**config.mk**
```make
export PLATFORM = ihp-sg13g2
export DESIGN_NAME = iq_stream_arbiter
export DESIGN_NICKNAME = d
export VERILOG_FILES = /design/src/rtl/iq_stream_arbiter.sv
export SDC_FILE = /design/constraint.sdc
export NUM_CORES = 1
export LEC_CHECK = 0
export ABC_AREA = 1
export BUFFER_PORTS_ARGS = -buffer_cell sg13g2_buf_4
export CORE_MARGIN = 25
export CORE_UTILIZATION = 45
export CTS_BUF_LIST = sg13g2_buf_8
export DETAILED_ROUTE_END_ITERATION = 10
export PLACE_DENSITY_LB_ADDON = 0.1
export SYNTH_ARGS = -nofsm -noshare
export SYNTH_HDL_FRONTEND = slang
export SYNTH_SLANG_ARGS = --single-unit
```
**constraint.sdc**
```tcl
create_clock -name clk -period 1.7 [get_ports clk]
set_input_delay 0.255 -clock clk [delete_from_list [all_inputs] [get_ports clk]]
set_output_delay 0.255 -clock clk [all_outputs]
set_load 0.02 [all_outputs]
```
**src/rtl/iq_stream_arbiter.sv**
```systemverilog
// Merges I and Q sample streams onto one tagged, framed AXI-Stream output.
// Define IQ_STRICT_ALT_EN for strict I/Q alternation instead of work-conserving round-robin.
module iq_stream_arbiter #(
  parameter int DATA_W     = 8,
  parameter int FIFO_DEPTH = 4,
  parameter int FRAME_LEN  = 256
) (
  input  logic              clk,
  input  logic              rst,
  input  logic              enable,
  input  logic [DATA_W-1:0] s_axis_i_tdata,
  input  logic              s_axis_i_tvalid,
  output logic              s_axis_i_tready,
  input  logic [DATA_W-1:0] s_axis_q_tdata,
  input  logic              s_axis_q_tvalid,
  output logic              s_axis_q_tready,
  output logic [DATA_W-1:0] m_axis_tdata,
  output logic              m_axis_tvalid,
  input  logic              m_axis_tready,
  output logic              m_axis_tuser,
  output logic              m_axis_tlast,
  output logic              running
);

  localparam int AW = $clog2(FIFO_DEPTH);
  localparam int CW = $clog2(FRAME_LEN);
  localparam logic [CW-1:0] LAST_CNT = CW'(FRAME_LEN - 1);

  typedef enum logic [1:0] {IDLE, RUN, STOP_PEND} state_t;

  state_t state, state_nxt;
  logic [CW-1:0] frame_cnt, frame_cnt_nxt;

  logic [1:0]             in_vld, in_rdy, wr_en, rd_en, full, empty;
  logic [1:0][DATA_W-1:0] in_data, head;

  logic              gnt_vld, gnt_ch, load, last_word;
  logic [DATA_W-1:0] tdata_p1;
  logic              tuser_p1, tlast_p1, vld_p1;

  assign in_vld  = {s_axis_q_tvalid, s_axis_i_tvalid};
  assign in_data = {s_axis_q_tdata, s_axis_i_tdata};
  assign s_axis_i_tready = in_rdy[0];
  assign s_axis_q_tready = in_rdy[1];

  // Stage p0: per-channel input FIFOs (index 0 = I, 1 = Q)
  for (genvar ch = 0; ch < 2; ch++) begin : g_fifo
    logic [DATA_W-1:0] mem [FIFO_DEPTH];
    logic [AW:0]       wr_ptr, rd_ptr;

    assign full[ch]  = (wr_ptr[AW] != rd_ptr[AW]) && (wr_ptr[AW-1:0] == rd_ptr[AW-1:0]);
    assign empty[ch] = (wr_ptr == rd_ptr);
    assign in_rdy[ch] = !full[ch] && !rst;
    assign wr_en[ch]  = in_vld[ch] && in_rdy[ch];
    assign head[ch]   = mem[rd_ptr[AW-1:0]];

    always_ff @(posedge clk) begin
      if (rst) begin
        wr_ptr <= '0;
        rd_ptr <= '0;
      end else begin
        if (wr_en[ch]) wr_ptr <= wr_ptr + 1'b1;
        if (rd_en[ch]) rd_ptr <= rd_ptr + 1'b1;
      end
    end

    always_ff @(posedge clk) begin
      if (wr_en[ch]) mem[wr_ptr[AW-1:0]] <= in_data[ch];
    end
  end

`ifdef IQ_STRICT_ALT_EN
  always_comb begin
    gnt_ch  = frame_cnt[0];
    gnt_vld = !empty[frame_cnt[0]];
  end
`else
  logic last_q;

  always_comb begin
    gnt_vld = 1'b0;
    gnt_ch  = 1'b0;
    if (!empty[!last_q]) begin
      gnt_vld = 1'b1;
      gnt_ch  = !last_q;
    end else if (!empty[last_q]) begin
      gnt_vld = 1'b1;
      gnt_ch  = last_q;
    end
  end

  // Pointer starts at Q so that I is served first after reset.
  always_ff @(posedge clk) begin
    if (rst)       last_q <= 1'b1;
    else if (load) last_q <= gnt_ch;
  end
`endif

  assign load      = (!vld_p1 || m_axis_tready) && (state != IDLE) && gnt_vld;
  assign rd_en[0]  = load && !gnt_ch;
  assign rd_en[1]  = load && gnt_ch;
  assign last_word = (frame_cnt == LAST_CNT);

  always_comb begin
    frame_cnt_nxt = frame_cnt;
    if (load) frame_cnt_nxt = last_word ? '0 : frame_cnt + 1'b1;
  end

  // Stopping is decided on the post-load count so a stream always ends on a frame boundary.
  always_comb begin
    state_nxt = state;
    case (state)
      IDLE:      if (enable) state_nxt = RUN;
      RUN:       if (!enable) state_nxt = (frame_cnt_nxt == '0) ? IDLE : STOP_PEND;
      STOP_PEND: begin
        if (enable)                 state_nxt = RUN;
        else if (load && last_word) state_nxt = IDLE;
      end
      default:   state_nxt = IDLE;
    endcase
  end

  always_ff @(posedge clk) begin
    if (rst) begin
      state     <= IDLE;
      frame_cnt <= '0;
    end else begin
      state     <= state_nxt;
      frame_cnt <= frame_cnt_nxt;
    end
  end

  // Stage p1: output register, held while the sink stalls
  always_ff @(posedge clk) begin
    if (rst) begin
      vld_p1   <= 1'b0;
      tdata_p1 <= '0;
      tuser_p1 <= 1'b0;
      tlast_p1 <= 1'b0;
    end else if (load) begin
      vld_p1   <= 1'b1;
      tdata_p1 <= head[gnt_ch];
      tuser_p1 <= gnt_ch;
      tlast_p1 <= last_word;
    end else if (m_axis_tready) begin
      vld_p1   <= 1'b0;
    end
  end

  assign m_axis_tdata  = tdata_p1;
  assign m_axis_tvalid = vld_p1;
  assign m_axis_tuser  = tuser_p1;
  assign m_axis_tlast  = tlast_p1;
  assign running       = (state != IDLE);

endmodule
```
==> summary.txt, run 1 <==
Outcome
  – Outcome: finished with violations
  – Failing checks: max-fanout violations

Die
  – Die height: 190.2 um
  – Initial core utilization: between 40% and 50%
  – Die width: ~190 um
  – Die area: between 30000 and 40000 um2
  – I/O pin cnt: 36
  – Site Rows: 36
  – Tapcell count: 0
  – CORE AREA: around 19000 um2

Layout
  – Diodes inserted: 0
  – Area Overhead vs Synth: 19.18%
  – Share of cells above drive strength 1: between 10% and 20%
  – Layout net count: ~730
  – Fin cells: around 700
  – Core Util, Final: between 50% and 60%
  – Fill cells: around 1100
  – Area of the multi-input gates: ~3200 um2
  – Seq. cell area: approximately 5000 um2

Synth
  – Flops & latches, synth: 102
  – Mapped cell area: between 8000 and 9000 um2
  – Synth Warn #: 1
  – Yosys cell types: 27
  – Synthesized area per cell: between 15 and 20 um2
  – Mapped Cells: around 550
  – Post-synthesis sequential area ratio: between 50% and 60%

Placement
  – Placed cell count: slightly below 700
  – IO buf count: 35
  – Final Wtd Congestion: between 0.5 and 0.6
  – Worst slack, placed: 0.2341 ns
  – HPWL Detailed: about 11 mm

Routing
  – Avg Vias per Cell: approximately 5.2
  – Metal4 wire length: ~73 um
  – WL final: about 14 mm
  – Drt wl/cell: a little under 20 um
  – Top Metal Used: Metal4
  – DR pass1 iterations: 4
  – Via count: 3745
  – DR DRC count: 0
  – Wl on Metal2: ~7.6 mm
  – Routed length on Metal3: approximately 6.5 mm
  – Initial DRC count: 150
  – Routed Antenna Nets: 0

Power and ir drop
  – Lkg Pwr: 0.5721 uW
  – Total power: between 5000 and 6000 uW
  – Cell Pwr Density: between 500 and 600 nW/um2
  – Maximum ir drop on the vdd rail: just over 7 mV

STA
  – Max Fclk: approximately 710 MHz
  – Slew HR: a little under nine tenths
  – Max Slew Vio Count: 0
  – Final WS setup: 0.2993 ns
  – Total Negative Setup Slacks: 0 ns
  – Tcrit/Tclk final: 82.40%
  – Clock skew: ~0.0057 ns
  – Minimum clock period: ~1.4 ns
  – Fin. Hold Viols: 0
  – RSZ-0062 raised after global routing: false
  – Worst-margin pin slew: approximately 0.34 ns
  – Setup Viol. Count Final: 0
  – Max-fanout violation count: 1

GRT
  – Initial antenna violation count: 0
  – Largest net degree at the start of global routing: 17
  – Tot GR Track Use: about 5.6%
  – Vias in the first global route: 4066
  – Gr ovfl total: 0
  – First-pass GRT wire length: roughly 24 mm

CTS
  – CTS root buf: buf_8
  – CTS resizes: 0
  – Hold buffer count at CTS: 0
  – Post-CTS Setup Inserts: 0
  – Clock Path Buffers: 2
  – H-Tree Depth: 4
  – CTS Sinks: 102
  – Reg clk slew, reported paths: about 0.030 ns
  – CTS buffer count: 17
  – CTS tree: built
  – Worst-Skew Late Latency: between 0.2 and 0.25 ns

Worst setup path
  – CP max FO: 8
  – Critical path startpoint category: flip-flop
  – Setup crit end kind: flip-flop
  – Crit Path Class: flip-flop to flip-flop
  – Critical-path cell list: xnor2_1 > nand2_2 > nor2_2 > nand2_2 > nand2_2 > buf_1 > nor2_2 > and2_1 > nand2_1 > inv_2 > o21ai_1 > a21oi_1
  – Worst path slowest cell: dfrbpq_1
  – Most used cell, CP: nand2_2
  – Crit path largest cell delay: approximately 0.24 ns
  – CP Data Required Time: between 1.5 and 2 ns
  – Worst path arrival time: 1.51 ns

Job
  – Max Cap Viol: 0

Hold path
  – Class of the worst hold path: input pin to flip-flop
## logic make-up (layout without fill, tap and decap cells)
logic type | Yosys count | in the layout | share of synthesized area (%)
simple gates | 196 | 196 | 18.12
other cells | 1 | 102 | 0.08207
xor+xnor | 12 | 12 | 1.970
buf+inv | 83 | 156 | 6.853
mux | 8 | 8 | 1.641
compound gates | 143 | 143 | 14.83
flops | 102 | 102 | 56.51
## worst max-delay path, delay by kind of cell, from the launching register on
kind                      cells  cell delay [ns]
and+or+nand+nor               7             0.61
xor gates and xnor gates      1             0.14
AOI/OAI and AO/OA             2             0.13
buffers and inverters         2             0.18
DFF                           1             0.24
## synth_stat cells
cell	n	area, um2
nor3_1	10	90.72
buf_4	7	101.6
xnor2_1	10	145.2
nor2_1	33	239.5
buf_8	1	23.59
xor2_1	2	29.03
nand2_2	8	87.09
dfrbpq_1	102	4997
nand3b_1	1	12.70
o21ai_1	95	861.8
buf_1	8	58.06
nor2b_1	2	18.14
and2_1	7	63.50
tiehi	1	7.258
nand2_1	98	711.2
nand4_1	3	32.66
inv_4	1	10.89
mux2_1	8	145.2
nor2_2	9	97.98
inv_2	5	36.29
nand3_1	9	81.65
buf_2	12	108.9
a21oi_1	40	362.9
a22oi_1	8	86.79
nor2b_2	6	76.20
nand2b_1	10	90.72
inv_1	49	266.7
## where the power goes
group	total [uW]	switching, uW	internal (uW)
logic	535	307	228
registers	3750	98.2	3650
clock network	1330	586	747
total	5610	991	4620
## per-layer routing
metal / vias to the layer above / track usage [%]
Metal5: - / 0
Metal1: 2089 / -
Metal2: 1637 / 13.53
Metal4: 0 / 0
Metal3: 19 / 9.262
## registers in the layout, indices dropped and copies added (netlist names), named ones only
| signal | cells |
|---|---|
| g_fifo.mem | 64 |
| m_axis_tuser | 1 |
| g_fifo.rd_ptr | 6 |
| m_axis_tvalid | 1 |
| g_fifo.wr_ptr | 6 |
| state | 2 |
| frame_cnt | 8 |
| m_axis_tlast | 1 |
| last_q | 1 |
| m_axis_tdata | 8 |
## stage by stage
step	area [um2]	hold slack, ns
3_3_place_gp	10080	0.2775
4_1_cts	10540	0.1757
2_1_floorplan	9576	0.2636
3_5_place_dp	10080	0.2817
5_1_grt	10540	0.1585
6_report	10540	0.1853
## cells in the final DEF (no fill, tap or decap)
master	count
nand2_2	8
mux2_1	8
inv_2	5
buf_1	37
and2_1	7
buf_4	36
a22oi_1	8
inv_1	59
nand2b_1	10
dfrbpq_1	102
o21ai_1	95
nand2_1	98
nor2_1	33
buf_2	1
nand4_1	3
nor3_1	10
inv_4	1
xor2_1	2
nor2b_1	2
nand3_1	9
tiehi	102
xnor2_1	10
nor2b_2	6
a21oi_1	40
nor2_2	9
nand3b_1	1
buf_8	17
## cell type report
class                      count  share of cell area [%]
clock buffer                  17                   3.804
clock inverter                10                  0.5164
inverter                      55                   2.978
multi-input combinational    359                   30.68
sequential                   102                   47.41
tie                          102                   7.024
timing repair buffer          74                   7.592
## path summary, 6_finish.rpt
check                                           end  slack (ns)                 from  cells past startpoint
worst max-delay path            g_fifo[0].rd_ptr[2]        0.30  g_fifo[1].wr_ptr[1]                     12
worst min-delay path                       state[0]        0.19               enable                      3
worst max register to register  g_fifo[0].rd_ptr[2]        0.30  g_fifo[1].wr_ptr[1]                     12
worst min register to register             state[0]        0.28             state[0]                      1
(Power assumes the default switching activity.)
==> run 2: changes to the inputs <==
==> constraint.sdc (replaced) <==
create_clock -name clk -period 1.3 [get_ports clk]
set_input_delay 0.195 -clock clk [delete_from_list [all_inputs] [get_ports clk]]
set_output_delay 0.195 -clock clk [all_outputs]
set_load 0.02 [all_outputs]
==> summary.txt, run 2 (synthesis gave the netlist of run 1 again) <==
Routing
  – Routed Antenna Nets: 0
  – Wl on Metal2: approximately 8 mm
  – Via count: about 3800
  – Initial DRC count: 196
  – Drt wl/cell: between 15 and 20 um
  – Avg Vias per Cell: between 5 and 6
  – WL final: around 15 mm
  – DR DRC count: 0
  – Routed length on Metal3: ~6.5 mm
  – Metal4 wire length: 128 um
  – DR pass1 iterations: 4

Power and ir drop
  – Cell Pwr Density: between 600 and 700 nW/um2
  – Total power: 7395 uW
  – Maximum ir drop on the vdd rail: 8.048 mV
  – Lkg Pwr: roughly 0.56 uW

Layout
  – Layout net count: approximately 750
  – Fill cells: roughly 1100
  – Commonest cells after routing, fill and taps aside: tiehi, o21ai_1, dfrbpq_1, nand2_1, inv_1
  – Fin cells: around 740
  – Area of the multi-input gates: roughly 3300 um2
  – Seq. cell area: roughly 5000 um2
  – Diodes inserted: 0
  – Commonest non-fill, non-tap cell in the layout: tiehi
  – Area Overhead vs Synth: 23.27%
  – Share of cells above drive strength 1: 16.80%
  – Max reg flops: between 60 and 70

STA
  – Tcrit/Tclk final: 98.54%
  – Fin. Hold Viols: 0
  – WHS: between 0.1 and 0.15 ns
  – Max-fanout violation count: 1
  – Worst-margin pin slew: 0.1913 ns
  – Minimum clock period: 1.281 ns
  – Clock skew: roughly 0.010 ns
  – RSZ-0062 raised after global routing: true
  – Setup Viol. Count Final: 0
  – Final WS setup: 0.01904 ns
  – Max Fclk: a little under 800 MHz
  – Max Slew Vio Count: 0
  – Slew HR: ~92%
  – Total Negative Setup Slacks: 0 ns

Outcome
  – Failing checks: max-fanout violations
  – Outcome: finished with violations

Worst setup path
  – CP max FO: 6
  – Worst path slowest cell: dfrbpq_1
  – Largest delay share family, worst path: simple AND/OR/NAND/NOR gates
  – CP bufs+invs: 1
  – Crit path largest cell delay: approximately 0.21 ns
  – Critical-path cell list: xnor2_1 > nand2_2 > nor2_2 > nand2_2 > buf_4 > nand3_1 > xnor2_1 > nor2_1 > nand2_2 > nor2_2 > nor2b_2 > nor2b_2 > nor2b_1
  – Setup crit end kind: flip-flop
  – Critical path startpoint category: flip-flop
  – Worst path arrival time: 1.41 ns
  – CP Data Required Time: between 1 and 1.5 ns
  – Crit Path Class: flip-flop to flip-flop
  – Most used cell, CP: nand2_2

Placement
  – HPWL Detailed: approximately 11 mm
  – Final Wtd Congestion: 0.5043
  – Placed cell count: 698
  – Worst slack, placed: -0.01614 ns
  – IO buf count: 35

Die
  – Tapcell count: 0
  – Initial core utilization: 46.53%
  – Die area: between 30000 and 40000 um2
  – I/O pin cnt: 36
  – Die width: 190.2 um
  – Site Rows: 36
  – Die height: approximately 190 um
  – CORE AREA: approximately 19000 um2

Hold path
  – Class of the worst hold path: input pin to flip-flop

CTS
  – CTS tree: built
  – CTS Sinks: a little over 100
  – Hold buffer count at CTS: 0
  – CTS root buf: buf_8
  – Reg clk slew, reported paths: roughly 0.030 ns
  – Clock Path Buffers: 2
  – Worst-Skew Late Latency: about 0.24 ns
  – H-Tree Depth: 4
  – CTS buffer count: 17

GRT
  – Initial antenna violation count: 0
  – Tot GR Track Use: under 10%
  – Largest net degree at the start of global routing: 17
  – Gr ovfl total: 0
  – Vias in the first global route: about 3900
  – First-pass GRT wire length: approximately 23 mm

Job
  – Max Cap Viol: 0
[run 2: cell count changes in the layout (fill, tap and decap cells not counted), sizes merged]
cell | before | now
buf | 91 | 110
[run 2: layout make-up]
type | instances | share of cell area [%]
Tie cell | 102 | 6.791
Inverter | 55 | 2.879
Sequential cell | 102 | 45.96
Clock inverter | 10 | 0.4993
Multi-Input combinational cell | 359 | 30.11
Timing Repair Buffer | 93 | 10.09
Clock buffer | 17 | 3.678
[run 2: worst paths after layout]
path         cells after the start                 from             endpoint  slack, ns
max                             13  g_fifo[1].rd_ptr[1]             state[1]       0.02
min                              3               enable             state[0]       0.12
max reg2reg                     13  g_fifo[1].rd_ptr[1]             state[1]       0.02
min reg2reg                      1  g_fifo[0].rd_ptr[2]  g_fifo[0].rd_ptr[2]       0.28
[run 2: power by group]
part	internal (uW)	total (uW)	switching [uW]
sequential	4770	4900	129
clock	977	1760	778
combinational	332	739	407
total	6080	7400	1310
[run 2: repair_timing]
| action | CTS | global route |
|---|---|---|
| setup buffers | 1 | 12 |
| gates resized for setup | 1 | 27 |
| endpoints found under the setup margin | 3 | 73 |
| pin swaps | 1 | 8 |
[run 2: layer usage]
metal / global-route usage, % / up-vias / share of wire (%)
Metal3: 8.956 / 25 / 45
Metal2: 14.08 / 1645 / 54
Metal1: - / 2126 / -
Metal5: 0 / - / 0
Metal4: 0 / 0 / 0.88
[run 2: worst reg2reg max path: stages, from the launching register on]
cell and delay, ns:
dfrbpq_1 0.21, xnor2_1 0.12, nand2_2 0.05, nor2_2 0.04
nand2_2 0.05, buf_4 0.10, nand3_1 0.12, xnor2_1 0.14
nor2_1 0.09, nand2_2 0.07, nor2_2 0.06, nor2b_2 0.04
nor2b_2 0.04, nor2b_1 0.03
[run 2: metrics by stage]
| step | util [%] | instance area [um2] |
|---|---|---|
| after floorplan | - | 9576 |
| after global placement | 53.94 | 10250 |
| after detailed placement | 53.94 | 10250 |
| after CTS | 56.42 | 10720 |
| after global routing | 57.35 | 10900 |
| final | 57.35 | 10900 |
==> run 3: changes to the inputs <==
--- a/config.mk
+++ b/config.mk
@@ -5,7 +5,6 @@
 export SDC_FILE = /design/constraint.sdc
 export NUM_CORES = 1
 export LEC_CHECK = 0
-export ABC_AREA = 1
 export BUFFER_PORTS_ARGS = -buffer_cell sg13g2_buf_4
 export CORE_MARGIN = 25
 export CORE_UTILIZATION = 45
==> summary.txt, run 3 <==
Synth
  – Post-synthesis sequential area ratio: between 50% and 60%
  – Synth Warn #: 1
  – Flops & latches, synth: 102
  – Mapped cell area: between 8000 and 9000 um2
  – Mapped Cells: roughly 370
  – Count leader, synth: dfrbpq_1
  – Main synth FF type: dfrbpq_1
  – Yosys top cell area share: roughly 58%
  – Synth top area cells: dfrbpq_1, mux2_1, mux4_1
  – Synth cell count leaders: dfrbpq_1, mux2_1, mux4_1, nand2_1, nor2_1
  – Yosys cell types: 29
  – Dominant cell type by area after synthesis: dfrbpq_1
  – Synthesized area per cell: 23.64 um2

CTS
  – Hold buffer count at CTS: 0
  – CTS tree: built
  – CTS root buf: buf_8
  – CTS buffer count: 17
  – CTS Sinks: ~100
  – H-Tree Depth: 4
  – Clock Path Buffers: 2
  – Worst-Skew Late Latency: 0.23 ns
  – Reg clk slew, reported paths: about 0.030 ns

STA
  – Worst-margin pin slew: ~0.28 ns
  – Max Slew Vio Count: 0
  – Tcrit/Tclk final: ~94%
  – Slew HR: 88.96%
  – Final WS setup: between 0.07 and 0.08 ns
  – Fin. Hold Viols: 0
  – Max-fanout violation count: 1
  – RSZ-0062 raised after global routing: true
  – Setup Viol. Count Final: 0
  – Clock skew: 0.004301 ns
  – Minimum clock period: between 1 and 1.5 ns
  – Max Fclk: 818.8 MHz

Die
  – Initial core utilization: between 40% and 50%
  – I/O pin cnt: 36
  – Die width: between 150 and 200 um
  – Die area: around 36000 um2
  – Site Rows: 36
  – Tapcell count: 0
  – CORE AREA: around 19000 um2
  – Die height: 188.7 um

Worst setup path
  – Worst Setup SP: g_fifo[0].wr_ptr[0]
  – Reg-to-reg startpoint: g_fifo[1].rd_ptr[0]
  – Worst path arrival time: slightly above 1 ns
  – Worst path slowest cell: dfrbpq_2
  – Critical-path cell list: xnor2_1 > nand3b_1 > buf_2 > nor2b_2 > buf_4
  – CP Data Required Time: 1.11 ns
  – Largest delay share family, worst path: simple AND/OR/NAND/NOR gates
  – R2r endpoint: m_axis_tdata[0]
  – WP depth: 5
  – FF-to-FF setup slack: slightly below 0.08 ns
  – Setup crit end: s_axis_i_tready
  – Crit path largest cell delay: roughly 0.19 ns
  – CP max FO: 3
  – Critical path startpoint category: flip-flop
  – Crit Path Class: flip-flop to output pin
  – R2R cell count: 6
  – CP bufs+invs: 2
  – Setup crit end kind: output pin

Placement
  – HPWL Detailed: between 10 and 15 mm
  – IO buf count: 35
  – Placed cell count: just over 500
  – Worst slack, placed: 0.04459 ns
  – Final Wtd Congestion: between 0.4 and 0.5

Power and ir drop
  – Maximum ir drop on the vdd rail: around 31 mV
  – Cell Pwr Density: 774.8 nW/um2
  – Lkg Pwr: roughly 0.58 uW

Routing
  – WL final: around 14 mm
  – DR DRC count: 0
  – Drt wl/cell: between 20 and 25 um
  – Initial DRC count: roughly 110
  – Avg Vias per Cell: 5.376
  – Via count: between 2000 and 3000
  – DR pass1 iterations: 4
  – Routed Antenna Nets: 0

Hold path
  – Class of the worst hold path: input pin to flip-flop
  – Hold-critical path depth: 3

Job
  – Max Cap Viol: 0

GRT
  – First-pass GRT wire length: about 21 mm
  – Gr ovfl total: 0
  – Tot GR Track Use: about 5.3%
  – Initial antenna violation count: 0
  – Vias in the first global route: about 3300
  – Largest net degree at the start of global routing: 17

Layout
  – Share of cells above drive strength 1: about 15%
  – Commonest cells after routing, fill and taps aside: tiehi, dfrbpq_1, mux2_1, buf_4, buf_1
  – Layout net count: about 560
  – Commonest non-fill, non-tap cell in the layout: tiehi
  – Diodes inserted: 0
  – Area Overhead vs Synth: 22.02%
  – Max reg flops: 64
  – Fin cells: 550
  – Fill cells: about 990

Outcome
  – Outcome: finished with violations
  – Failing checks: max-fanout violations
[run 3: cell count changes after synthesis, moves of 8 or more]
cell / delta
a21oi_1: -29
inv_1: -38
mux2_1: +60
mux4_1: +16
nand2_1: -82
nand2_2: -8
nand3b_1: +12
nor2_1: -18
nor2_2: -9
nor2b_1: +8
o21ai_1: -87
[run 3: logic make-up (layout without fill, tap and decap cells)]
family,count (synthesis),in the layout,share of synthesized area (%)
flops,102,102,57.76
simple gates,92,92,9.963
mux,84,84,21.31
buf+inv,40,123,4.572
compound gates,33,33,3.961
xor+xnor,14,14,2.349
other cells,1,102,0.08390
[run 3: what timing repair did]
item / 4_1_cts / 5_1_grt
resized for setup: 0 / 19
pin swaps: 1 / 19
setup endpoints to repair: 1 / 41
hold endpoints to repair: 0 / 0
gates cloned: 0 / 0
setup buffers: 2 / 11
[run 3: how the worst min path moves through the flow]
stage               end      from
6_report       state[0]    enable
3_5_place_dp   state[0]  state[0]
4_1_cts        state[0]    enable
2_1_floorplan  state[0]  state[0]
3_3_place_gp   state[0]  state[0]
5_1_grt        state[0]    enable
[run 3: area by class of cell]
class / count / area, um2 / share of cell area [%]
Inverter: 11 / 59.88 / 0.5672
Timing Repair Buffer: 85 / 1034 / 9.797
Clock buffer: 17 / 401.0 / 3.799
Multi-Input combinational cell: 223 / 3255 / 30.84
Clock inverter: 10 / 54.43 / 0.5156
Tie cell: 102 / 740.3 / 7.013
Sequential cell: 102 / 5011 / 47.47
[run 3: worst reg2reg max path, delay by kind of cell, from the launching register on]
family,cells,stage delay [ns]
compound gates,2,0.33
simple gates,2,0.24
buf+inv,1,0.21
flops,1,0.20
xor+xnor,1,0.13
[run 3: through the flow]
stage                     hold slack (ns)  TNS (ns)  util [%]  power (uW)  area, um2
after floorplan                    0.2707         0         -        6160       9384
after global placement             0.2880         0     53.09        6445       9952
after detailed placement           0.2936         0     53.09        6480       9952
after CTS                          0.1096         0     55.60        8231      10420
after global routing               0.1115   -0.1662     56.31        8515      10560
final                              0.1235         0     56.31        8179      10560
[run 3: power by group]
| group | internal (uW) | switching, uW |
|---|---|---|
| combinational | 637 | 389 |
| sequential | 5180 | 243 |
| clock | 976 | 749 |
[run 3: per-layer routing]
| layer | up-vias | wire [um] | track usage (%) |
|---|---|---|---|
| Metal4 | 0 | 34 | 0 |
| Metal1 | 1661 | - | - |
| Metal3 | 8 | 5993 | 8.559 |
| Metal2 | 1288 | 7525 | 13.02 |
| Metal5 | - | 0 | 0 |
